File: src/rtl/reaction_pkg.sv
// Shared types and constants for the reaction-time tester: game state codes,
// the untracked-result marker and the wait-delay helper.
package reaction;

    typedef enum logic [2:0] {
        ST_IDLE  = 3'b000,
        ST_WAIT  = 3'b001,
        ST_GREEN = 3'b010,
        ST_LATE  = 3'b011,
        ST_EARLY = 3'b110,
        ST_DONE  = 3'b100
    } reaction_state_e;

    localparam int unsigned RESULT_W         = 28;
    localparam logic [27:0] RESULT_UNTRACKED = 28'hFFFFFFF;

    // Wait delay = fixed part plus the shifted PRNG word, formed 32 bits wide.
    function automatic logic [31:0] delay_load(input logic [31:0] base,
                                               input logic [15:0] rnd,
                                               input int unsigned shift);
        return base + ({16'h0000, rnd} << shift);
    endfunction

endpackage

File: src/rtl/button_debounce.sv
// Push-button conditioning: 2-FF synchronizer, stability counter that accepts
// a new level after DEBOUNCE_CYCLES stable cycles, and registered rising-edge pulse.
module button_debounce #(
    parameter int unsigned DEBOUNCE_CYCLES = 500_000
) (
    input  logic i_clk,
    input  logic i_rst_n,
    input  logic i_raw,
    output logic o_level,
    output logic o_rise
);

    localparam int unsigned CNT_W = (DEBOUNCE_CYCLES > 1) ? $clog2(DEBOUNCE_CYCLES) : 1;
    localparam logic [CNT_W-1:0] CNT_LAST = CNT_W'(DEBOUNCE_CYCLES - 1);

    logic             sync1_r;
    logic             sync2_r;
    logic [CNT_W-1:0] cnt_r;
    logic             level_r;
    logic             level_d_r;
    logic             rise_r;

    // Synchronizer, stability counter, debounced level and edge pulse.
    always_ff @(posedge i_clk) begin
        if (!i_rst_n) begin
            sync1_r   <= 1'b0;
            sync2_r   <= 1'b0;
            cnt_r     <= '0;
            level_r   <= 1'b0;
            level_d_r <= 1'b0;
            rise_r    <= 1'b0;
        end else begin
            sync1_r   <= i_raw;
            sync2_r   <= sync1_r;
            level_d_r <= level_r;
            rise_r    <= level_r & ~level_d_r;
            if (sync2_r != level_r) begin
                if (cnt_r == CNT_LAST) begin
                    level_r <= sync2_r;
                    cnt_r   <= '0;
                end else begin
                    cnt_r   <= cnt_r + CNT_W'(1);
                end
            end else begin
                cnt_r <= '0;
            end
        end
    end

    assign o_level = level_r;
    assign o_rise  = rise_r;

endmodule

File: src/rtl/reaction_timer.sv
// Reaction-time game controller: wait -> green -> hit/early/late sequence,
// reaction measurement in clock cycles, last and best result registers.
module reaction_timer
    import reaction::*;
#(
    parameter int unsigned DEBOUNCE_CYCLES = 500_000,
    parameter int unsigned DELAY_MIN       = 50_000_000,
    parameter int unsigned DELAY_SHIFT     = 10,
    parameter int unsigned TIMEOUT         = 100_000_000
) (
    input  logic        i_clk,
    input  logic        i_rst_n,
    input  logic        i_button,
    input  logic [15:0] i_rnd,
    output logic [2:0]  o_reaction_state,
    output logic [27:0] o_last_result,
    output logic [27:0] o_best_result,
    output logic        o_green
);

    localparam logic [27:0] TIMEOUT_LAST = 28'(TIMEOUT - 1);

    reaction_state_e state_r;
    reaction_state_e state_nxt_s;
    logic [31:0]     delay_cnt_r;
    logic [27:0]     react_cnt_r;
    logic [27:0]     last_r;
    logic [27:0]     best_r;
    logic            green_r;

    logic level_s;
    logic rise_s;
    logic press_s;
    logic load_delay_s;
    logic enter_green_s;
    logic hit_s;
    logic untracked_s;

    button_debounce #(
        .DEBOUNCE_CYCLES(DEBOUNCE_CYCLES)
    ) u_debounce (
        .i_clk   (i_clk),
        .i_rst_n (i_rst_n),
        .i_raw   (i_button),
        .o_level (level_s),
        .o_rise  (rise_s)
    );

    // A rise is only taken while the debounced level is still high.
    assign press_s = rise_s & level_s;

    // Next-state decode and the one-cycle strobes that update counters and results.
    always_comb begin
        state_nxt_s   = state_r;
        load_delay_s  = 1'b0;
        enter_green_s = 1'b0;
        hit_s         = 1'b0;
        untracked_s   = 1'b0;
        case (state_r)
            ST_IDLE: begin
                if (press_s) begin
                    state_nxt_s  = ST_WAIT;
                    load_delay_s = 1'b1;
                end else begin
                    state_nxt_s  = ST_IDLE;
                end
            end
            ST_WAIT: begin
                if (press_s) begin
                    state_nxt_s   = ST_EARLY;
                    untracked_s   = 1'b1;
                end else if (delay_cnt_r <= 32'd1) begin
                    state_nxt_s   = ST_GREEN;
                    enter_green_s = 1'b1;
                end else begin
                    state_nxt_s   = ST_WAIT;
                end
            end
            ST_GREEN: begin
                if (press_s) begin
                    state_nxt_s = ST_DONE;
                    hit_s       = 1'b1;
                end else if (react_cnt_r == TIMEOUT_LAST) begin
                    state_nxt_s = ST_LATE;
                    untracked_s = 1'b1;
                end else begin
                    state_nxt_s = ST_GREEN;
                end
            end
            ST_LATE, ST_EARLY, ST_DONE: begin
                if (press_s) begin
                    state_nxt_s = ST_IDLE;
                end else begin
                    state_nxt_s = state_r;
                end
            end
            default: begin
                state_nxt_s = ST_IDLE;
            end
        endcase
    end

    // State register and the green LED decode of the next registered state.
    always_ff @(posedge i_clk) begin
        if (!i_rst_n) begin
            state_r <= ST_IDLE;
            green_r <= 1'b0;
        end else begin
            state_r <= state_nxt_s;
            green_r <= (state_nxt_s == ST_GREEN);
        end
    end

    // Wait-phase delay counter, loaded on arming and run down while waiting.
    always_ff @(posedge i_clk) begin
        if (!i_rst_n) begin
            delay_cnt_r <= 32'd0;
        end else if (load_delay_s) begin
            delay_cnt_r <= delay_load(32'(DELAY_MIN), i_rnd, DELAY_SHIFT);
        end else if ((state_r == ST_WAIT) && (delay_cnt_r != 32'd0)) begin
            delay_cnt_r <= delay_cnt_r - 32'd1;
        end else begin
            delay_cnt_r <= delay_cnt_r;
        end
    end

    // Reaction counter: zero on the first green cycle, counting up while green.
    always_ff @(posedge i_clk) begin
        if (!i_rst_n) begin
            react_cnt_r <= 28'd0;
        end else if (enter_green_s) begin
            react_cnt_r <= 28'd0;
        end else if (state_r == ST_GREEN) begin
            react_cnt_r <= react_cnt_r + 28'd1;
        end else begin
            react_cnt_r <= react_cnt_r;
        end
    end

    // Last/best results change only on entry to DONE, LATE or EARLY.
    always_ff @(posedge i_clk) begin
        if (!i_rst_n) begin
            last_r <= RESULT_UNTRACKED;
            best_r <= RESULT_UNTRACKED;
        end else if (hit_s) begin
            last_r <= react_cnt_r;
            if (react_cnt_r < best_r) begin
                best_r <= react_cnt_r;
            end else begin
                best_r <= best_r;
            end
        end else if (untracked_s) begin
            last_r <= RESULT_UNTRACKED;
            best_r <= best_r;
        end else begin
            last_r <= last_r;
            best_r <= best_r;
        end
    end

    assign o_reaction_state = state_r;
    assign o_last_result    = last_r;
    assign o_best_result    = best_r;
    assign o_green          = green_r;

endmodule

File: config.mk
export PLATFORM = asap7
export DESIGN_NAME = reaction_timer
export DESIGN_NICKNAME = d
export VERILOG_FILES = /design/src/rtl/reaction_pkg.sv /design/src/rtl/button_debounce.sv /design/src/rtl/reaction_timer.sv
export SDC_FILE = /design/constraint.sdc
export NUM_CORES = 1
export LEC_CHECK = 0
export ABC_AREA = 1
export BUFFER_PORTS_ARGS = -buffer_cell BUFx2_ASAP7_75t_R
export CAP_MARGIN = 40
export CORE_MARGIN = 3
export CORE_UTILIZATION = 55
export CORNER = BC
export DETAILED_ROUTE_END_ITERATION = 12
export PLACE_DENSITY = 0.76
export SYNTH_ARGS = -nofsm -noshare
export SYNTH_HDL_FRONTEND = slang
export SYNTH_SLANG_ARGS = --single-unit
File: constraint.sdc
# times in ps, capacitances in fF
create_clock -name i_clk -period 261 [get_ports i_clk]
set_clock_uncertainty 5 [all_clocks]
set_input_delay 52.2 -clock i_clk [delete_from_list [all_inputs] [get_ports i_clk]]
set_output_delay 52.2 -clock i_clk [all_outputs]
set_load 0.5 [all_outputs]
Word level (Yosys, flattened, before mapping)
Index checks and enable logic that the tools add are counted.
{ "word_totals": {"output_inout_bits": 60, "in_bits": 19, "n_memories": 0, "mem_bits_rw": 0, "latch_bits": 0, "rom_bits": 0, "word_cells": 62, "reg_bits": 144} }
{ "op_classes": {"shift": 0, "add_sub_neg": 4, "n_eq_ne": 9, "mux": 20, "n_mul": 0, "bitwise": 5, "div_mod_pow": 0, "n_lt_le_gt_ge": 2, "reduce_logical": 10} }
{ "op_table": {"columns": ["operator", "count"], "rows": [
  ["2-to-1 mux 32 bit", 2],
  ["2-to-1 mux 28 bit", 2],
  ["<= comparator 32 x 1 -> 1 bit, second input constant", 1],
  ["nonzero test 32 bit", 1],
  ["subtractor 32 x 1 -> 32 bit, second input constant", 1],
  ["adder 28 x 1 -> 28 bit, second input constant", 1],
  ["equality test 28 x 27 -> 1 bit, second input constant", 1],
  ["less-than comparator 28 bit", 1],
  ["adder 26 x 26 -> 27 bit, first input constant", 1],
  ["adder 19 x 1 -> 19 bit, second input constant", 1],
  ["equality test 19 bit, second input constant", 1],
  ["case mux 3 bit (4 select lines)", 1],
  ["2-to-1 mux 1 bit", 10],
  ["equality test 3 x 2 -> 1 bit, second input constant", 3],
  ["2-to-1 mux 3 bit", 3],
  ["equality test 3 bit, second input constant", 2],
  ["OR reduction 3 bit", 2],
  ["AND reduction 2 bit", 2],
  ["nonzero test 2 bit", 2],
  ["equality test 3 x 1 -> 1 bit, second input constant", 1],
  ["zero test 3 bit", 1],
  ["inverter 1 bit", 3],
  ["AND 1 bit", 2],
  ["2-to-1 mux 2 bit", 1],
  ["other kinds (4)", 4]
]} }

Logic depth before layout (Yosys ltp)
Gate-level depths: netlist (run 1).
{ "logic_depth": {"word_depth": 6, "ltp_mapped": 14, "ltp_nobuf": 12} }

Hierarchy
Synthesis (run 1) repeated with hierarchy kept, for this count alone.
{ "unflattened": {"cells_unflattened": 1120, "area_unflattened_um2": 136.046} }
{ "modules_own_cells": {"columns": ["module", "area_each_um2", "n_inst", "cells_per_inst", "seq_area_each_um2"], "rows": [
  ["reaction_timer", 116.436, 1, 970, 34.992],
  ["button_debounce", 19.610, 1, 150, 6.998]
]} }

Worst setup path before layout (run 1)
OpenSTA, ideal clock, no wires.
{ "synth_path": {"kind": "reg-to-reg", "startpoint": "register delay_cnt_r[0]", "endpoint": "register delay_cnt_r[19]", "n_path_buf": 1, "slack_ps": 19.1, "setup_ps": 14.9, "arrival_ps": 222.1, "required_time_ps": 241.1, "period_less_slack_ps": 241.9, "stages_incl_launch_ff": 12, "cell_sequence": "DFFHQNx1 -> NAND2x2 -> NOR2x2 -> NAND2x2 -> NOR2x2 -> AND2x4 -> INVx2 -> OAI21x1 -> NAND2x2 -> BUFx6f -> OAI21x1 -> AOI21x1"} }
{ "synth_between": {"elab_chain_len": 3, "elab_cells_between_ends": 6, "cone_classes": "1 x add/sub; 2 x mux; 3 x reduce/logical"} }
{ "synth_rtl": {"columns": ["element", "line", "rtl"], "rows": [
  ["from (decl)", "reaction_timer.sv:25", "logic [31:0] delay_cnt_r;"],
  ["from (signal assigned)", "reaction_timer.sv:119", "delay_cnt_r <= delay_load(32'(DELAY_MIN), i_rnd, DELAY_SHIFT);"],
  ["from (signal assigned)", "reaction_timer.sv:121", "delay_cnt_r <= delay_cnt_r - 32'd1;"],
  ["from (signal assigned)", "reaction_timer.sv:123", "delay_cnt_r <= delay_cnt_r;"],
  ["subtractor 32 x 1 -> 32 bit / nonzero test 32 bit (equally long branches)", "reaction_timer.sv:121, reaction_timer.sv:120", null],
  ["2-to-1 mux 32 bit / logical AND 1 bit (equally long branches)", "reaction_timer.sv:120", "end else if ((state_r == ST_WAIT) && (delay_cnt_r != 32'd0)) begin"],
  ["2-to-1 mux 32 bit / nonzero test 2 bit (equally long branches)", null, null]
]} }
Several ways; a longest one is shown, not always the timed one. The select of a mux whose other input is x is not followed.
A chain may end at the register's enable or synchronous reset.

Worst setup path after layout (run 1)
{ "layout_path": {"startpoint": "register delay_cnt_r[0]", "endpoint": "register delay_cnt_r[0]"} }
The elaborated chain is that of the path after synthesis.

==> flow_summary.toml, run 1 <==
[run_status]
status = "completed"

[timing]
fmax_mhz = 3990
slew_headroom_pct = 67.7
finalCritPeriodShare_pct = 96.1
slew_viol_final = 0
min_period_ps = 251
finalHoldViolations = 0
finalSetupTns_ps = 0
setup_violations = 0
rsz0062_at_grt = "no"
tightest_slew_ps = 103
hold_slack_ps = 6.98

[cts]
htreeDepth = 4
clockBufferDepth = 2
clock_sinks = 144
cts_buffers = 17
clk_pin_slew_ps = 13
cts_tree = "built"
insertion_delay_ps = 64
clockRootBuffer = "BUFx4"
cts_setup_buffers = 0

[place]
io_buffers = 78
dp_hpwl_mm = 2.01
place.gp.congestion = 0.566

[yosys]
syn_inst = 1137
ys_types = 34
syn-cell-area_sq_um = 132
synth_area_per_cell_sq_um = 0.116
ys_warn_count = 1
syn-num-nets = 1156
synth-seq-cells = 144
synth-seq-area-share_pct = 31.7

[layout]
diodes = 0
nets = 1258
layout_common_cells = "204 x NAND2x1, 169 x INVx1, 143 x DFFHQNx1"
area_growth_pct = 11.5
layout_commonest_cell = "NAND2x1"
drive_above_1_share_pct = 23.4

[grt]
track_usage_pct = 6.76
grt_max_degree = 31
grt.overflow.total = 0
grt_pass1_vias = 8434
grt_first_pass_wirelength_mm = 4.11

[setup_path]
crit_slowest_cell = "DFFHQNx1"
start_kind = "register"
end_kind = "register"
cpPeakStageDelay_ps = 49
path_class = "register to register"
rr_worst_depth = 12
crit_chain = "NAND2x2, NOR2x2, NAND2x2, NOR2x2, AND2x4, INVx2, OAI21x1, BUFx3, INVx3, NAND2x1, OAI21x1, AND2x2"
arrival_ps = 301
cp_max_fo = 12
cp.required_ps = 311

[detailed_routing]
vias = 9114
drt_iter0_drc = 161
dr.pass1.iters = 4
vias_per_cell = 6.68
wirelength_mm = 2.57
route.detailed.drc = 0
ant_nets = 0
route.detailed.wl_per_inst_microns = 1.89

[floorplanning]
die_h_microns = 21.5
dieArea_sq_um = 463
start_util_pct = 56.7
core_area_sq_um = 234
die_width_microns = 21.5
io_pins = 79
fp-row-count = 56

[power_and_ir_drop]
ir_worst_vdd_mv = 7.48
power_density_nw_per_um2 = 12000
p_leak_nw = 104

[run]
maxCapViolCount = 0

[min_path]
holdPathStages = 3
hp-class = "input pin to register"
-- final cells by class --
type,instances,area (sq um)
Timing Repair Buffer,137,11.1
Multi-Input combinational cell,763,77.9
Clock buffer,26,5.04
Fill cell,1269,85.9
Sequential cell,144,42.0
Inverter,176,7.83
Tap cell,112,3.27
Clock inverter,6,0.467
-- where the power goes --
part | internal, mW | switching [mW] | total (mW)
logic | 0.0187 | 0.0354 | 0.0542
clock network | 0.543 | 0.344 | 0.887
registers | 0.832 | 0.000538 | 0.833
total | 1.39 | 0.380 | 1.77
-- kinds of logic after synthesis --
group           share of synthesized area (%)
simple gates                             32.8
compound gates                           21.0
buf+inv                                  9.46
flops                                    31.7
xor+xnor                                 4.12
fa+ha+maj                               0.892
-- worst max-delay path, delay by kind of cell (launching register included) --
family / cells / cell delay, ps
AOI/OAI and AO/OA: 2 / 18
buffers and inverters: 3 / 53
DFF: 1 / 49
and+or+nand+nor: 7 / 116
-- metal layers --
layer  GRT usage (%)  wire length, microns  vias up
M7                 0                     0        -
M6                 0                     0        0
M5              1.04                    39        0
M4              2.78                   253       55
M3              13.8                  1260      363
M2              15.0                  1020     4895
M1                 -                     -     3801
-- synthesized netlist by cell type, drive strengths merged --
| library cell | instances | area share (%) |
|---|---|---|
| OAI21 | 76 | 6.7 |
| MAJ | 9 | 0.89 |
| AOI211 | 4 | 0.53 |
| AND4 | 21 | 1.6 |
| AND3 | 58 | 3.8 |
| AO21 | 53 | 3.5 |
| BUF | 54 | 3.6 |
| NAND3 | 8 | 0.97 |
| NOR3 | 10 | 1.2 |
| DFFHQN | 144 | 32 |
| OR5 | 1 | 0.088 |
| AND2 | 39 | 2.6 |
| OA21 | 13 | 1.0 |
| XNOR2 | 16 | 1.9 |
| NOR2 | 104 | 7.0 |
| OR3 | 4 | 0.26 |
| AO31 | 1 | 0.18 |
| NAND2 | 210 | 14 |
| AOI21 | 94 | 8.3 |
| AO22 | 3 | 0.30 |
| OR2 | 12 | 0.79 |
| AND5 | 1 | 0.088 |
| INV | 176 | 5.9 |
| AOI22 | 5 | 0.55 |
| OR4 | 3 | 0.23 |
| XOR2 | 18 | 2.2 |
-- per-stage QoR --
step | utilization, % | std cells | total power [mW] | area (sq um) | setup slack (ps)
floorplan | - | 1137 | 0.899 | 132 | 19.1
global placement | 60.8 | 1330 | 0.913 | 142 | 3.88
detailed placement | 60.8 | 1330 | 0.914 | 142 | -0.705
CTS | 63.2 | 1364 | 1.78 | 148 | 4.65
global route | 63.2 | 1364 | 1.81 | 148 | 2.66
finish | 63.2 | 1364 | 1.77 | 148 | 10.2
-- sequential cells by signal, summed over array words and instances, names as in the netlist --
register	cells
u_debounce.sync1_r	1
o_last_result	28
delay_cnt_r	32
react_cnt_r	28
u_debounce.level_d_r	1
o_reaction_state	3
u_debounce.cnt_r	19
o_best_result	28
o_green	1
u_debounce.o_level	1
u_debounce.o_rise	1
u_debounce.sync2_r	1
-- final timing paths --
kind | start | endpoint | slack (ps)
max | delay_cnt_r[0]$_SDFFE_PN0P_ | delay_cnt_r[0]$_SDFFE_PN0P_ | 10
max reg2reg | delay_cnt_r[0]$_SDFFE_PN0P_ | delay_cnt_r[0]$_SDFFE_PN0P_ | 10
min | i_button | u_debounce.sync1_r$_SDFF_PN0_ | 7
min reg2reg | u_debounce.level_d_r$_SDFF_PN0_ | u_debounce.o_rise$_SDFF_PN0_ | 27
-- timing repair --
item / 4_1_cts / 5_1_grt
hold endpoints to repair: 2 / 0
gates resized for setup: 0 / 2
hold buffers: 2 / 0
setup endpoints to repair: 0 / 1
Note: power is estimated with default switching activity, not from simulation.
==> run 2: changes to the inputs <==
--- a/config.mk
+++ b/config.mk
@@ -13,6 +13,7 @@
 export CORNER = BC
 export DETAILED_ROUTE_END_ITERATION = 12
 export PLACE_DENSITY = 0.76
+export SETUP_SLACK_MARGIN = 40.0
 export SYNTH_ARGS = -nofsm -noshare
 export SYNTH_HDL_FRONTEND = slang
 export SYNTH_SLANG_ARGS = --single-unit
==> flow_summary.toml, run 2 (same netlist as run 1, synthesis figures left out) <==
[run_status]
status = "completed"

[floorplanning]
core_area_sq_um = 234
die_h_microns = 21.5
start_util_pct = 56.7
io_pins = 79
die_width_microns = 21.5
fp-row-count = 56
dieArea_sq_um = 463

[layout]
largest_reg_flops = 32
multiInputGateArea_sq_um = 79.7
diodes = 0
regArea_sq_um = 42.2
nets = 1302
drive_above_1_share_pct = 30.1
layout_commonest_cell = "NAND2x1"
fillers = 1184
regMostFlops = "delay_cnt_r"
area_growth_pct = 18.0
layout_common_cells = "196 x NAND2x1, 157 x INVx1, 129 x DFFHQNx1"

[cts]
htreeDepth = 4
clockBufferDepth = 2
cts_tree = "built"
cts_buffers = 17
clockRootBuffer = "BUFx4"
insertion_delay_ps = 64
clock_sinks = 144
clk_pin_slew_ps = 14

[grt]
track_usage_pct = 6.95
use_m3_pct = 14.7
grt_use_m4_pct = 2.89
busiest_layer = "M2"
grt.overflow.total = 0
grt_first_pass_wirelength_mm = 4.25
grt_pass1_vias = 8777
grt_max_degree = 30
use_m2_pct = 15.0

[setup_path]
cp_max_fo = 8
end_kind = "register"
path_class = "register to register"
arrival_ps = 276
start_kind = "register"
cp.required_ps = 309

[timing]
min_period_ps = 228
rsz0062_at_grt = "yes"
slew_headroom_pct = 72.0
finalCritPeriodShare_pct = 87.5
finalSetupTns_ps = 0
tightest_slew_ps = 89.5
setup_violations = 0
fmax_mhz = 4380
finalHoldViolations = 0
slew_viol_final = 0

[detailed_routing]
dr.pass1.iters = 4
drt_iter0_drc = 181
vias = 9489
route.detailed.drc = 0
wirelength_mm = 2.69
ant_nets = 0
route.detailed.wl_per_inst_microns = 1.91
vias_per_cell = 6.74

[power_and_ir_drop]
power.total_mw = 1.90
p_leak_nw = 117
power_density_nw_per_um2 = 12200
ir_worst_vdd_mv = 8.06

[place]
place.gp.congestion = 0.567
io_buffers = 78
dp_hpwl_mm = 2.00

[min_path]
hp-class = "input pin to register"

[run]
maxCapViolCount = 0
run 2: cell count changes in the layout (fill, tap and decap cells not counted), moves of 8 or more:
cell,before,now
BUFx3,52,77
NOR2x1,102,93
NAND2x1,204,196
BUFx6f,5,18
DFFHQNx2,1,15
INVx1,169,157
DFFHQNx1,143,129
INVx2,5,13
NOR2x2,2,11
NAND2x2,6,14
run 2: critical path, cell delays in order, from the launching register on:
cell and delay (ps):
DFFHQNx1 45, XNOR2x2 30, NAND2x2 10, NOR3x1 13
NAND2x1 18, NOR2x1 13, OAI21x1 10, NAND2x2 15
INVx4 13, BUFx12f 17, NAND2x1 9, NAND2x1 10
run 2: path summary, 6_finish.rpt:
check,slack (ps),startpoint,cells after the start,to
worst min register to register,27,u_debounce.sync1_r$_SDFF_PN0_,1,u_debounce.sync2_r$_SDFF_PN0_
worst max register to register,33,react_cnt_r[26]$_SDFFE_PP0P_,11,o_best_result[0]$_SDFFE_PN1P_
worst min-delay path,7,i_button,3,u_debounce.sync1_r$_SDFF_PN0_
worst max-delay path,33,react_cnt_r[26]$_SDFFE_PP0P_,11,o_best_result[0]$_SDFFE_PN1P_
run 2: per-stage QoR:
| stage | hold WS [ps] | cells | instance area (sq um) | utilization [%] | setup slack [ps] |
|---|---|---|---|---|---|
| 5_1_grt | 3.28 | 1408 | 156 | 66.9 | 27.1 |
| 4_1_cts | 4.82 | 1383 | 152 | 65.0 | 34.4 |
| 2_1_floorplan | 27.8 | 1137 | 133 | - | 20.7 |
| 3_5_place_dp | 28.8 | 1321 | 141 | 60.6 | 2.37 |
| 6_report | 6.81 | 1408 | 156 | 66.9 | 32.6 |
| 3_3_place_gp | 28.3 | 1321 | 141 | 60.6 | 5.24 |
run 2: timing repair:
| item | 4_1_cts | 5_1_grt |
|---|---|---|
| setup buffers | 26 | 22 |
| endpoints found under the hold margin | 2 | 0 |
| pin swaps | 6 | 28 |
| gates resized for setup | 29 | 67 |
| hold buffers | 2 | 0 |
| cloned | 2 | 3 |
| endpoints found under the setup margin | 95 | 103 |
run 2: power by group:
group          total, mW  switching [mW]  internal (mW)
logic             0.0540          0.0352         0.0187
clock network       1.01           0.362          0.651
registers          0.832        0.000523          0.832
total               1.90           0.398           1.50
run 2: area by class of cell:
type | instances | area share (%)
multi-input cells | 763 | 51.0
flip-flops and latches | 144 | 27.0
repair buffers | 181 | 10.4
inverters | 176 | 5.22
clock buffers | 26 | 3.74
well taps | 112 | 2.09
clock inverters | 6 | 0.494
run 2: routing by layer:
| layer | wire, microns | part of all wire (%) | vias to the layer above |
|---|---|---|---|
| M3 | 1370 | 51 | 458 |
| M7 | 0 | 0 | - |
| M4 | 278 | 10 | 56 |
| M1 | - | - | 3888 |
| M6 | 0 | 0 | 0 |
| M2 | 1020 | 38 | 5087 |
| M5 | 30 | 1.1 | 0 |
==> run 3: changes to the inputs <==
--- a/config.mk
+++ b/config.mk
@@ -13,6 +13,7 @@
 export CORNER = BC
 export DETAILED_ROUTE_END_ITERATION = 12
 export PLACE_DENSITY = 0.76
+export RECOVER_POWER = 100
 export SETUP_SLACK_MARGIN = 40.0
 export SYNTH_ARGS = -nofsm -noshare
 export SYNTH_HDL_FRONTEND = slang
==> flow_summary.toml, run 3 (same netlist as run 1, synthesis figures left out) <==
[setup_path]
startpoint = "o_reaction_state[0]$_SDFF_PN0_"
rr_worst_depth = 7
cp_max_fo = 25
r2r_slack_ps = 18
arrival_ps = 294
timing.rr.end = "delay_cnt_r[15]$_SDFFE_PN0P_"
cp.required_ps = 312
path_class = "register to register"
cp-endpoint = "delay_cnt_r[15]$_SDFFE_PN0P_"
rr_startpoint = "o_reaction_state[0]$_SDFF_PN0_"
start_kind = "register"
end_kind = "register"

[floorplanning]
fp-row-count = 56
dieArea_sq_um = 463
core_area_sq_um = 234
die_width_microns = 21.5
start_util_pct = 56.7
io_pins = 79
die_h_microns = 21.5

[min_path]
hp-class = "input pin to register"

[layout]
diodes = 0
area_growth_pct = 16.9
layout_commonest_cell = "NAND2x1"
drive_above_1_share_pct = 29.1
regMostFlops = "delay_cnt_r"
largest_reg_flops = 32
final_cells = 1408
finish.instance_area_sq_um = 155
nets = 1302
layout_common_cells = "200 x NAND2x1, 160 x INVx1, 131 x DFFHQNx1"

[timing]
rsz0062_at_grt = "yes"
fmax_mhz = 4120
finalSetupTns_ps = 0
setup_violations = 0
slew_viol_final = 0
min_period_ps = 243
slew_headroom_pct = 58.1
finalCritPeriodShare_pct = 93.1
finalHoldViolations = 0
tightest_slew_ps = 134
hold_slack_ps = 6.65

[cts]
clock_sinks = 144
cts_tree = "built"
clockBufferDepth = 2
htreeDepth = 4
insertion_delay_ps = 63
clk_pin_slew_ps = 14
clockRootBuffer = "BUFx4"
cts_buffers = 17

[grt]
track_usage_pct = 6.95
grt_first_pass_wirelength_mm = 4.25
grt_max_degree = 30
grt_pass1_vias = 8777
grt.overflow.total = 0

[place]
io_buffers = 78
place_inst = 1321
dp_hpwl_mm = 2.00
place.gp.congestion = 0.567
placed_cell_area_sq_um = 141

[detailed_routing]
wirelength_mm = 2.69
drt_iter0_drc = 168
dr.pass1.iters = 4
route.detailed.drc = 0
vias = 9474
vias_per_cell = 6.73
route.detailed.wl_per_inst_microns = 1.91
ant_nets = 0

[power_and_ir_drop]
p_leak_nw = 114
ir_worst_vdd_mv = 8.05
power_density_nw_per_um2 = 12300
power.total_mw = 1.90

[run_status]
status = "completed"

[run]
maxCapViolCount = 0
==> run 3: cell types whose count changed in the layout (fill, tap and decap cells not counted), moves of 3 or more <==
cell | before | now
INVx2 | 13 | 10
BUFx3 | 77 | 62
NAND2x1 | 196 | 200
NAND2x2 | 14 | 10
INVx1 | 157 | 160
BUFx6f | 18 | 9
BUFx2 | 82 | 108
==> run 3: layer usage <==
layer  up-vias  GRT usage [%]  wire length (microns)  part of all wire [%]
M1        3888              -                      -                     -
M2        5062           15.0                   1020                    38
M3         468           14.7                   1370                    51
M4          56           2.89                    275                    10
M5           0          0.910                     30                   1.1
M6           0              0                      0                     0
M7           -              0                      0                     0
==> run 3: critical path, stage by stage, from the launching register on <==
cell and delay (ps):
DFFHQNx1 48, AND2x2 35, AND3x1 26, BUFx2 44, AND3x1 31, AO21x1 14
AOI21x1 8, AND2x2 15
==> run 3: worst min-delay path by stage <==
stage	startpoint	slack, ps	cells past startpoint	end
2_1_floorplan	u_debounce.sync1_r$_SDFF_PN0_	28	1	u_debounce.sync2_r$_SDFF_PN0_
3_3_place_gp	u_debounce.level_d_r$_SDFF_PN0_	28	1	u_debounce.o_rise$_SDFF_PN0_
3_5_place_dp	u_debounce.sync1_r$_SDFF_PN0_	29	1	u_debounce.sync2_r$_SDFF_PN0_
4_1_cts	i_button	5	3	u_debounce.sync1_r$_SDFF_PN0_
5_1_grt	i_button	3	3	u_debounce.sync1_r$_SDFF_PN0_
6_report	i_button	7	3	u_debounce.sync1_r$_SDFF_PN0_
==> run 3: stage by stage <==
| stage | setup WS (ps) | utilization [%] |
|---|---|---|
| after CTS | 34.4 | 65.0 |
| after global placement | 5.24 | 60.6 |
| after floorplan | 20.7 | - |
| final | 18.1 | 66.3 |
| after detailed placement | 2.37 | 60.6 |
| after global routing | 14.0 | 66.3 |
==> run 3: final cells by class <==
class	count	area, sq um
Inverter	176	8.12
Multi-Input combinational cell	763	79.2
Tap cell	112	3.27
Sequential cell	144	42.2
Timing Repair Buffer	181	15.4
Clock buffer	26	5.85
Fill cell	1209	78.7
Clock inverter	6	0.773
==> run 3: timing repair <==
action                                  4_1_cts  5_1_grt
pin swaps                                     6       28
gates resized for setup                      29       67
setup buffers                                26       22
endpoints found under the setup margin       95      103
endpoints found under the hold margin         2        0
hold buffers                                  2        0
gates cloned                                  2        3
==> run 3: power breakdown <==
group / internal (mW) / total [mW] / switching (mW)
Combinational: 0.0180 / 0.0530 / 0.0349
Sequential: 0.832 / 0.832 / 0.000522
Clock: 0.651 / 1.01 / 0.362
Total: 1.50 / 1.90 / 0.398
